File: src/rtl/spi_ram_pkg.sv
// Shared types and command-byte layout for the SPI-to-RAM bridge.
// The FSM state encoding lives here so the top module and any debug tooling use the same values.
`timescale 1ns/1ps
package spi_ram_pkg;

  typedef enum logic [3:0] {
    IDLE,
    CMD,
    WDATA,
    WR_SETUP,
    RD_SETUP,
    PULSE,
    HOLD,
    RDATA,
    DONE
  } state_t;

  localparam int CMD_BITS      = 8;
  localparam int CMD_WRITE_BIT = 7;
  localparam int CMD_ADDR_LSB  = 0;

endpackage

File: src/rtl/spi_ram_bridge_if.sv
// RAM-side bus between the SPI bridge and the RAM multiplexer's SPI port.
// The bridge is the master; the multiplexer (or a RAM model) is the slave.
`timescale 1ns/1ps
interface spi_ram_bridge_if #(
  parameter int ADDR_W = 5,
  parameter int DATA_W = 32
);
  logic              ram_clk;
  logic              ram_we;
  logic [ADDR_W-1:0] ram_addr;
  logic [DATA_W-1:0] ram_wdata;
  logic [DATA_W-1:0] ram_rdata;

  modport master (output ram_clk, ram_we, ram_addr, ram_wdata, input ram_rdata);
  modport slave  (input ram_clk, ram_we, ram_addr, ram_wdata, output ram_rdata);
endinterface

File: src/rtl/spi_ram_sync.sv
// Multi-flop synchroniser for one asynchronous input, with rise/fall detect on the synced value.
// RST_VAL lets active-low inputs (CS_N) come out of reset in their inactive level.
`timescale 1ns/1ps
module spi_ram_sync #(
  parameter int   STAGES  = 2,
  parameter logic RST_VAL = 1'b0
) (
  input  logic clk_i,
  input  logic rst_n_i,
  input  logic d,
  output logic q,
  output logic rise,
  output logic fall
);

  logic [STAGES-1:0] chain;
  logic              prev;

  always_ff @(posedge clk_i or negedge rst_n_i) begin
    if (!rst_n_i) begin
      chain <= {STAGES{RST_VAL}};
      prev  <= RST_VAL;
    end else begin
      chain <= {chain[STAGES-2:0], d};
      prev  <= chain[STAGES-1];
    end
  end

  assign q    = chain[STAGES-1];
  assign rise = q & ~prev;
  assign fall = ~q & prev;

endmodule

File: src/rtl/spi_ram_bridge.sv
// SPI mode-0 target that turns command+data frames into single-cycle RAM pulses on the mux SPI port.
// Define SPI_RAM_BURST_EN for streaming bursts (address auto-increments, frame ends only on CS deassert).
//
// state    | meaning
// IDLE     | waiting for CS; bit counter cleared
// CMD      | shifting in the 8-bit command byte
// WDATA    | shifting in a DATA_W-bit write word
// WR_SETUP | addr/data/we driven, RAM clock low
// RD_SETUP | addr driven, RAM clock low
// PULSE    | RAM clock high for exactly one cycle
// HOLD     | RAM clock low, read data captured into TX shifter
// RDATA    | shifting read word out on MISO
// DONE     | frame finished, waiting for CS deassert
`timescale 1ns/1ps
module spi_ram_bridge
  import spi_ram_pkg::*;
#(
  parameter int SYNC_STAGES = 2,
  parameter int ADDR_W      = 5,
  parameter int DATA_W      = 32
) (
  input  logic             clk_i,
  input  logic             rst_n_i,
  input  logic             sck_i,
  input  logic             cs_n_i,
  input  logic             mosi_i,
  output logic             miso_o,
  output logic             spi_cs_o,
  output logic             busy_o,
  spi_ram_bridge_if.master ram
);

`ifdef SPI_RAM_BURST_EN
  localparam bit BURST = 1'b1;
`else
  localparam bit BURST = 1'b0;
`endif
  localparam int CNT_W = $clog2(DATA_W + 1);

  logic sck_s, sck_rise, sck_fall;
  logic cs_n_s, cs_rise, cs_fall;
  logic mosi_s, mosi_rise, mosi_fall;
  logic cs_s;

  spi_ram_sync #(.STAGES(SYNC_STAGES), .RST_VAL(1'b0)) u_sync_sck (
    .clk_i(clk_i), .rst_n_i(rst_n_i), .d(sck_i), .q(sck_s), .rise(sck_rise), .fall(sck_fall));
  spi_ram_sync #(.STAGES(SYNC_STAGES), .RST_VAL(1'b1)) u_sync_cs (
    .clk_i(clk_i), .rst_n_i(rst_n_i), .d(cs_n_i), .q(cs_n_s), .rise(cs_rise), .fall(cs_fall));
  spi_ram_sync #(.STAGES(SYNC_STAGES), .RST_VAL(1'b0)) u_sync_mosi (
    .clk_i(clk_i), .rst_n_i(rst_n_i), .d(mosi_i), .q(mosi_s), .rise(mosi_rise), .fall(mosi_fall));

  assign cs_s = ~cs_n_s;

  state_t                state_q, state_d;
  logic [CNT_W-1:0]      bit_cnt_q;
  logic [CMD_BITS-2:0]   cmd_q;
  logic [CMD_BITS-1:0]   cmd_next;
  logic [DATA_W-1:0]     rx_q;
  logic [DATA_W-1:0]     tx_q;
  logic [ADDR_W-1:0]     addr_q;
  logic                  is_write_q;
  logic                  last_cmd_bit;
  logic                  last_data_bit;

  assign cmd_next      = {cmd_q, mosi_s};
  assign last_cmd_bit  = sck_rise && (bit_cnt_q == CNT_W'(CMD_BITS - 1));
  assign last_data_bit = sck_rise && (bit_cnt_q == CNT_W'(DATA_W - 1));

  always_ff @(posedge clk_i or negedge rst_n_i) begin
    if (!rst_n_i) state_q <= IDLE;
    else          state_q <= state_d;
  end

  // Once an access has started it always runs SETUP->PULSE->HOLD so the RAM pulse is never cut short.
  always_comb begin
    state_d = state_q;
    case (state_q)
      IDLE:     if (cs_s) state_d = CMD;
      CMD: begin
        if (!cs_s)             state_d = IDLE;
        else if (last_cmd_bit) state_d = cmd_next[CMD_WRITE_BIT] ? WDATA : RD_SETUP;
      end
      WDATA: begin
        if (!cs_s)              state_d = IDLE;
        else if (last_data_bit) state_d = WR_SETUP;
      end
      WR_SETUP: state_d = PULSE;
      RD_SETUP: state_d = PULSE;
      PULSE:    state_d = HOLD;
      HOLD: begin
        if (!cs_s)           state_d = IDLE;
        else if (is_write_q) state_d = BURST ? WDATA : DONE;
        else                 state_d = RDATA;
      end
      RDATA: begin
        if (!cs_s)              state_d = IDLE;
        else if (last_data_bit) state_d = BURST ? RD_SETUP : DONE;
      end
      DONE:     if (!cs_s) state_d = IDLE;
      default:  state_d = IDLE;
    endcase
  end

  always_ff @(posedge clk_i or negedge rst_n_i) begin
    if (!rst_n_i) begin
      bit_cnt_q  <= '0;
      cmd_q      <= '0;
      rx_q       <= '0;
      tx_q       <= '0;
      addr_q     <= '0;
      is_write_q <= 1'b0;
    end else begin
      case (state_q)
        IDLE: bit_cnt_q <= '0;
        CMD: if (sck_rise) begin
          cmd_q     <= cmd_next[CMD_BITS-2:0];
          bit_cnt_q <= last_cmd_bit ? '0 : bit_cnt_q + CNT_W'(1);
          if (last_cmd_bit) begin
            is_write_q <= cmd_next[CMD_WRITE_BIT];
            addr_q     <= cmd_next[CMD_ADDR_LSB +: ADDR_W];
          end
        end
        WDATA: if (sck_rise) begin
          rx_q      <= {rx_q[DATA_W-2:0], mosi_s};
          bit_cnt_q <= last_data_bit ? '0 : bit_cnt_q + CNT_W'(1);
        end
        HOLD: begin
          if (!is_write_q) tx_q <= ram.ram_rdata;
          if (BURST) addr_q <= addr_q + ADDR_W'(1);
          bit_cnt_q <= '0;
        end
        RDATA: begin
          // Bit DATA_W-1 is already on MISO; the first falling edge precedes its sampling edge.
          if (sck_rise)
            bit_cnt_q <= last_data_bit ? '0 : bit_cnt_q + CNT_W'(1);
          else if (sck_fall && bit_cnt_q != '0)
            tx_q <= {tx_q[DATA_W-2:0], 1'b0};
        end
        default: ;
      endcase
    end
  end

  assign ram.ram_clk   = (state_q == PULSE);
  assign ram.ram_we    = is_write_q && (state_q inside {WR_SETUP, PULSE, HOLD});
  assign ram.ram_addr  = addr_q;
  assign ram.ram_wdata = rx_q;

  assign miso_o   = (state_q == RDATA) && tx_q[DATA_W-1];
  assign spi_cs_o = cs_s;

  // IDLE with CS already asserted counts as frame start, so busy stays high across a HOLD->IDLE->CMD restart.
  always_comb begin
    busy_o = 1'b1;
    case (state_q)
      IDLE:    busy_o = cs_s;
      DONE:    busy_o = 1'b0;
      RDATA:   busy_o = BURST;
      default: busy_o = 1'b1;
    endcase
  end

  logic unused_sigs;
  assign unused_sigs = ^{sck_s, cs_rise, cs_fall, mosi_rise, mosi_fall, cmd_next};

endmodule

File: src/flat_wrapper.sv
// flat-port wrapper written by rule: the top's interface ports become plain ports
module spi_ram_bridge_flat import spi_ram_pkg::*;
#(
  parameter int SYNC_STAGES = 2,
  parameter int ADDR_W      = 5,
  parameter int DATA_W      = 32
)
  (clk_i, rst_n_i, sck_i, cs_n_i, mosi_i, miso_o, spi_cs_o, busy_o, ram_ram_clk, ram_ram_we, ram_ram_addr, ram_ram_wdata, ram_ram_rdata);
  spi_ram_bridge_if #(.ADDR_W(ADDR_W), .DATA_W(DATA_W)) ram_i ();
  input  logic clk_i;
  input  logic rst_n_i;
  input  logic sck_i;
  input  logic cs_n_i;
  input  logic mosi_i;
  output logic miso_o;
  output logic spi_cs_o;
  output logic busy_o;
  output wire logic [$bits(ram_i.ram_clk)-1:0] ram_ram_clk;
  output wire logic [$bits(ram_i.ram_we)-1:0] ram_ram_we;
  output wire logic [$bits(ram_i.ram_addr)-1:0] ram_ram_addr;
  output wire logic [$bits(ram_i.ram_wdata)-1:0] ram_ram_wdata;
  input wire logic [$bits(ram_i.ram_rdata)-1:0] ram_ram_rdata;
  assign ram_ram_clk = ram_i.ram_clk;
  assign ram_ram_we = ram_i.ram_we;
  assign ram_ram_addr = ram_i.ram_addr;
  assign ram_ram_wdata = ram_i.ram_wdata;
  assign ram_i.ram_rdata = ram_ram_rdata;
  spi_ram_bridge #(.SYNC_STAGES(SYNC_STAGES), .ADDR_W(ADDR_W), .DATA_W(DATA_W)) u_core (.clk_i(clk_i), .rst_n_i(rst_n_i), .sck_i(sck_i), .cs_n_i(cs_n_i), .mosi_i(mosi_i), .miso_o(miso_o), .spi_cs_o(spi_cs_o), .busy_o(busy_o), .ram(ram_i));
endmodule
File: config.mk
export PLATFORM = asap7
export DESIGN_NAME = spi_ram_bridge_flat
export DESIGN_NICKNAME = d
export VERILOG_FILES = /design/src/rtl/spi_ram_pkg.sv /design/src/rtl/spi_ram_bridge_if.sv /design/src/rtl/spi_ram_sync.sv /design/src/rtl/spi_ram_bridge.sv /design/src/flat_wrapper.sv
export SDC_FILE = /design/constraint.sdc
export NUM_CORES = 1
export LEC_CHECK = 0
export BUFFER_PORTS_ARGS = -buffer_cell BUFx2_ASAP7_75t_R
export CORE_AREA = 1.2 1.2 12.6 12.8
export CORNER = BC
export DETAILED_ROUTE_END_ITERATION = 10
export DIE_AREA = 0 0 13.8 14
export PLACE_DENSITY = 0.86
export SLEW_MARGIN = 10
export SYNTH_ARGS = -nofsm -noshare
export SYNTH_HDL_FRONTEND = slang
export SYNTH_SLANG_ARGS = --single-unit
File: constraint.sdc
# times in ps, capacitances in fF
create_clock -name clk_i -period 480 [get_ports clk_i]
set_input_delay 0 -clock clk_i [delete_from_list [all_inputs] [get_ports clk_i]]
set_output_delay 0 -clock clk_i [all_outputs]
set_load 1 [all_outputs]
======== Yosys cells after proc, flatten, opt, wreduce, memory -nomap -nowiden ========
Cells that the tools add are included.
cells by class
  equality and inequality tests ........... 20
  reduce and logical (&&, ||, !) cells .... 20
  bitwise operators ....................... 5
  add/subtract/negate cells ............... 1
  multiplexer cells ....................... 22
operator list
  operator                                                                count
  32-bit 2-to-1 mux                                                       3
  32-bit case mux with 2 select lines                                     1
  4-bit 2-to-1 mux                                                        10
  4-bit case mux with 8 select lines                                      1
  6-bit 2-to-1 mux                                                        4
  6-bit case mux with 3 select lines                                      1
  4-bit by 3-bit equality test with 1-bit output (second input constant)  4
  3-bit by 2-bit != test with 1-bit output (second input constant)        3
  4-bit by 2-bit equality test with 1-bit output (second input constant)  2
  2-bit != test (second input constant)                                   4
  2-bit OR reduction                                                      4
  6-bit by 1-bit adder with 6-bit output (second input constant)          1
  6-bit by 3-bit equality test with 1-bit output (second input constant)  1
  6-bit by 5-bit equality test with 1-bit output (second input constant)  1
  2-bit by 1-bit != test with 1-bit output (second input constant)        3
  3-bit AND reduction                                                     2
  3-bit nonzero test                                                      2
  6-bit nonzero test                                                      1
  1-bit logical AND                                                       5
  5-bit AND reduction                                                     1
  4-bit by 1-bit equality test with 1-bit output (second input constant)  1
  4-bit equality test (second input constant)                             1
  4-bit zero test                                                         1
  2-bit AND reduction                                                     2
  6 further kinds                                                         9
storage, ports and cells
  register bits ........................... 94
  output and inout port bits .............. 42

======== Longest topological paths before layout ========
  depth after elaboration ................. 6
  depth in mapped cells ................... 7
  depth with buffers taken out ............ 5

======== Hierarchy ========
A second synthesis with hierarchy kept.
unflattened totals
  cells, all modules ...................... 469
  area, all modules ....................... 70.888 um2
modules (own cells, without submodules)
  module          area an instance (um2)  cells an instance  instances
  spi_ram_bridge  66.252                  445                1
  spi_ram_sync    1.545                   8                  3

======== Worst setup path after synthesis ========
OpenSTA, ideal clock, no wires.
  path type ............................... reg2reg
  from .................................... register u_core.state_q[0]
  to ...................................... register u_core.state_q[1]
  arrival ................................. 178.1 ps
  library setup time ...................... 15.3 ps
  stages on the path, launching flop included .. 7
  path slack .............................. 286.6 ps
  path through ............................ DFFASRHQNx1 BUFx2 INVx1 AND3x1 AO32x1 AOI211x1 AOI22x1
on the way
  word-level cells in the longest chain between the ends .. 3
  elaborated cells on any way between the ends .. 17
RTL lines
  element                                                                    RTL line              RTL
  start: declaration                                                         spi_ram_bridge.sv:54  state_t state_q, state_d;
  start signal: assignment                                                   spi_ram_bridge.sv:71  else state_q <= state_d;
  4-bit by 3-bit equality test with 1-bit output (tied with other cells)     spi_ram_bridge.sv:77  case (state_q)
  2-bit OR reduction (no source line) (tied with other cells)                n/a
  4-bit case mux with 8 select lines or 5-bit AND reduction (tied branches)  n/a
Parallel ways exist; a longest one is shown, timed or not.
A chain may end at the register's enable or synchronous reset.

======== Final worst setup path ========
  from .................................... register u_core.state_q[3]
  to ...................................... register u_core.tx_q[28]
on the way
  word-level cells in the longest chain between the ends .. 3
  elaborated cells on any way between the ends .. 8
RTL lines
  element                                                 RTL line               RTL
  4-bit by 3-bit equality test with 1-bit output          spi_ram_bridge.sv:113  case (state_q)
  2-bit != test (no source line) (tied with other cells)  n/a
  4-bit AND reduction (no source line)                    n/a
  end signal: assignment                                  spi_ram_bridge.sv:128  if (!is_write_q) tx_q <= ram.ram_rdata;
  end signal: assignment                                  spi_ram_bridge.sv:137  tx_q <= {tx_q[DATA_W-2:0], 1'b0};
  end: declaration                                        spi_ram_bridge.sv:59   logic [DATA_W-1:0] tx_q;
Parallel ways exist; a longest one is shown, timed or not.

==> key figures <==
Outcome
  – Result of the run: finished clean

CTS
  – Maximum level of the CTS H-tree: 3
  – TritonCTS clock tree: built
  – Number of buffers inserted for hold repair after clock tree synthesis: 88
  – Root Driver: BUFx4_ASAP7_75t_R
  – Number of buffers inserted by post-CTS setup repair: 0
  – Number of sinks driven by the clock tree: 94
  – Clock transition at the registers of the reported paths: 23 ps
  – CTS Buf Count: 9
  – Max clock buf depth: 2
  – Number of gates resized after cts: 0
  – Later-pin clock latency in the skew report: 50 ps

Timing
  – Part of the cycle the worst path needs: 64.5%
  – Number of hold violations in the final report: 0
  – Crit path time final: 310 ps
  – Relative slew slack: 16.7%
  – Final Setup Violations: 0
  – Setup Total Neg Slack: 0 ps
  – Max-slew violation total from the final report: 0
  – Worst Setup Slack, final: 170 ps
  – Fmax: 3230 MHz
  – Tightest hold margin: 0.353 ps
  – Worst clock skew: 4.40 ps
  – Worst slew pin tran: 267 ps
  – Setup repair after global routing missed its margin: no

Critical path
  – Arrival time worst endpoint: 343 ps
  – Worst-path fanout max: 63
  – Max incr delay on CP: 93 ps
  – Element type at the critical path start: register
  – Worst path cell trace: INVx1 > OR4x2 > OA211x2 > AOI21x1
  – Endpoint kind of the worst setup timing path: register
  – Category of the most critical setup path: register to register
  – Data required time of the worst path: 513 ps
  – Slowest CP cell: OR4x2_ASAP7_75t_R

Die
  – Initial Util: 53.9%
  – Std-Cell Core Area: 129 sq um
  – DIE WIDTH: 13.8 microns
  – Site row count: 42
  – Ports placed on the boundary: 79
  – Die boundary height: 14 microns
  – Die Footprint: 193 sq um

Logic synthesis
  – Largest area contributor in the netlist: DFFASRHQNx1_ASAP7_75t_R
  – Primary FF master, synth: DFFASRHQNx1_ASAP7_75t_R
  – Most frequent cell after synthesis: DFFASRHQNx1_ASAP7_75t_R
  – Top cell type's share of synthesized area: 51.4%
  – Post-synthesis cell area: 69.4 sq um
  – Proportion of synthesized flip-flops having asynchronous set or reset: 100%
  – Top post-synthesis cells by area: DFFASRHQNx1_ASAP7_75t_R, NAND2x1_ASAP7_75t_R, AOI21x1_ASAP7_75t_R
  – Average instance area after synthesis: 0.151 sq um
  – Number of synthesized register bits: 94
  – Commonest cells post-synth: DFFASRHQNx1_ASAP7_75t_R, NAND2x1_ASAP7_75t_R, INVx1_ASAP7_75t_R
  – Sequential cell area fraction in the yosys report: 51.4%
  – Number of instances in the synthesized netlist: 459
  – Number of distinct library cell variants in the gate-level netlist after synthesis: 36
  – Yosys Warn Count: 1

Drt
  – Via count: 5,165
  – WL M4: 121 microns
  – Detailed-routed wire length on M3: 703 microns
  – M2 Wirelength: 469 microns
  – DR iter-0 viols: 165
  – Average detailed-routed wire length per instance: 1.71 microns
  – Mean number of vias per cell: 6.53
  – Routed Wire Length: 1350 microns
  – Number of remaining DRC errors: 0
  – Number of iterations in the first detailed-routing pass: 4
  – Antenna viol nets, final: 0

Placement
  – HPWL after detailed placement: 881 microns
  – Pre-CTS setup slack: 197 ps
  – Number of placed instances, taps included: 685
  – RePlAce Congestion: 0.580
  – Count of buffers inserted at the top-level ports: 78
  – Area after detailed placement: 79.4 sq um

Global route
  – Vias in the first global route: 4,803
  – Overflow after GRT: 0
  – Global-route wire length before repair: 2240 microns
  – Pin count of the biggest net entering global routing: 65
  – GRT Total Usage: 8.66%

Power and ir drop
  – Switching power: 0.532 mW
  – Share of power burned in combinational logic: 43.3%
  – Cell leakage power: 42.2 nW
  – Pwr Total: 1.42 mW
  – Clock network fraction of total power: 13.0%
  – Sequential share of power: 43.7%
  – Pint: 0.884 mW
  – Peak VDD IR: 5.19 mV
  – Switching portion of total power: 37.6%
  – Areal power density over the cells: 16,100 mW/mm^2

Flow run
  – Number of maximum-capacitance violations: 0

Final layout
  – Final instance count without filler cells: 791
  – Layout fillers: 613
  – Final standard cell utilization of the core: 68.3%
  – Final net count: 739
  – Post-route standard cell area excluding fillers: 87.8 sq um
  – Fraction of layout instances using a drive strength above 1: 41.0%
  – Area growth from synthesis to layout: 26.6%
  – ANT cells: 0

Worst hold path
  – Path category of the worst min-delay check: primary input to register
cells in the final DEF, fill, tap and decap left out, types with 9 or more instances in the layout:
cell type / instances
OA211x2_ASAP7_75t_R: 37
AND3x1_ASAP7_75t_R: 14
AO21x1_ASAP7_75t_R: 10
DFFASRHQNx1_ASAP7_75t_R: 94
INVx1_ASAP7_75t_R: 55
TIEHIx1_ASAP7_75t_R: 94
AOI21x1_ASAP7_75t_R: 43
NAND2x1_ASAP7_75t_R: 68
NOR2x1_ASAP7_75t_R: 9
BUFx4_ASAP7_75t_R: 9
OA21x2_ASAP7_75t_R: 37
BUFx2_ASAP7_75t_R: 168
AND2x2_ASAP7_75t_R: 17
power groups by stage:
stage,clock network [mW],logic [mW],registers (mW)
detailed placement,0,0.590,0.627
global placement,0,0.579,0.623
global route,0.194,0.643,0.627
floorplan,0,0.501,0.588
finish,0.184,0.613,0.619
CTS,0.185,0.611,0.618
state kept, by name, summed over array words and instances (netlist names):
register and flops:
u_core.cmd_q 7, u_core.is_write_q 1, u_core.bit_cnt_q 6, u_core.u_sync_sck.prev 1, u_core.ram.ram_wdata 32, u_core.tx_q 32
u_core.ram.ram_addr 5, u_core.u_sync_sck.chain 2, u_core.u_sync_mosi.chain 2, u_core.state_q 4, u_core.u_sync_cs.chain 2
kinds of logic (layout without fill, tap and decap cells):
family	count (synthesis)	count (layout)	share of synthesized area, %
AND/OR/NAND/NOR	127	127	16.5
AO/OA/AOI/OAI	150	150	24.7
XOR/XNOR	1	1	0.231
flip-flops	94	94	51.4
other	1	94	0.0631
buffers and inverters	86	241	7.04
cell type report:
class / count / area [sq um] / area share, %
clock buffer: 12 / 1.50 / 1.71
tap: 84 / 2.45 / 2.79
multi-input combinational: 278 / 29.0 / 33.0
sequential: 94 / 35.6 / 40.6
inverter: 56 / 2.46 / 2.81
timing repair buffer: 169 / 12.3 / 14.0
tie: 94 / 4.11 / 4.68
clock inverter: 4 / 0.335 / 0.382
layer usage:
metal | track usage [%] | vias to the layer above | share of wire, %
M2 | 19.5 | 2831 | 35
M3 | 17.8 | 335 | 52
M6 | 0 | 0 | 0
M4 | 1.90 | 64 | 8.9
M5 | 3.31 | 0 | 4.4
M7 | 0 | - | 0
M1 | - | 1935 | -
final timing paths:
path | start | endpoint | slack (ps) | depth (start not counted)
setup / recovery | u_core.state_q[3] | u_core.tx_q[28] | 170 | 4
min in group asynchronous | rst_n_i | u_core.tx_q[18] | 12 | 5
hold / removal | ram_ram_rdata[24] | u_core.tx_q[24] | 0.4 | 6
hold reg to reg | u_core.u_sync_mosi.chain[0] | u_core.u_sync_mosi.chain[1] | 31 | 1
setup reg to reg | u_core.state_q[3] | u_core.tx_q[28] | 170 | 4
max in group asynchronous | rst_n_i | u_core.u_sync_cs.chain[0] | 413 | 5
worst max-delay path: cells and delay by family (launching register included):
family                 cells  cell delay (ps)
AOI/OAI and AO/OA          2               70
buffers and inverters      1               23
DFF                        1               72
and+or+nand+nor            1               93
(Power assumes the default switching activity.)
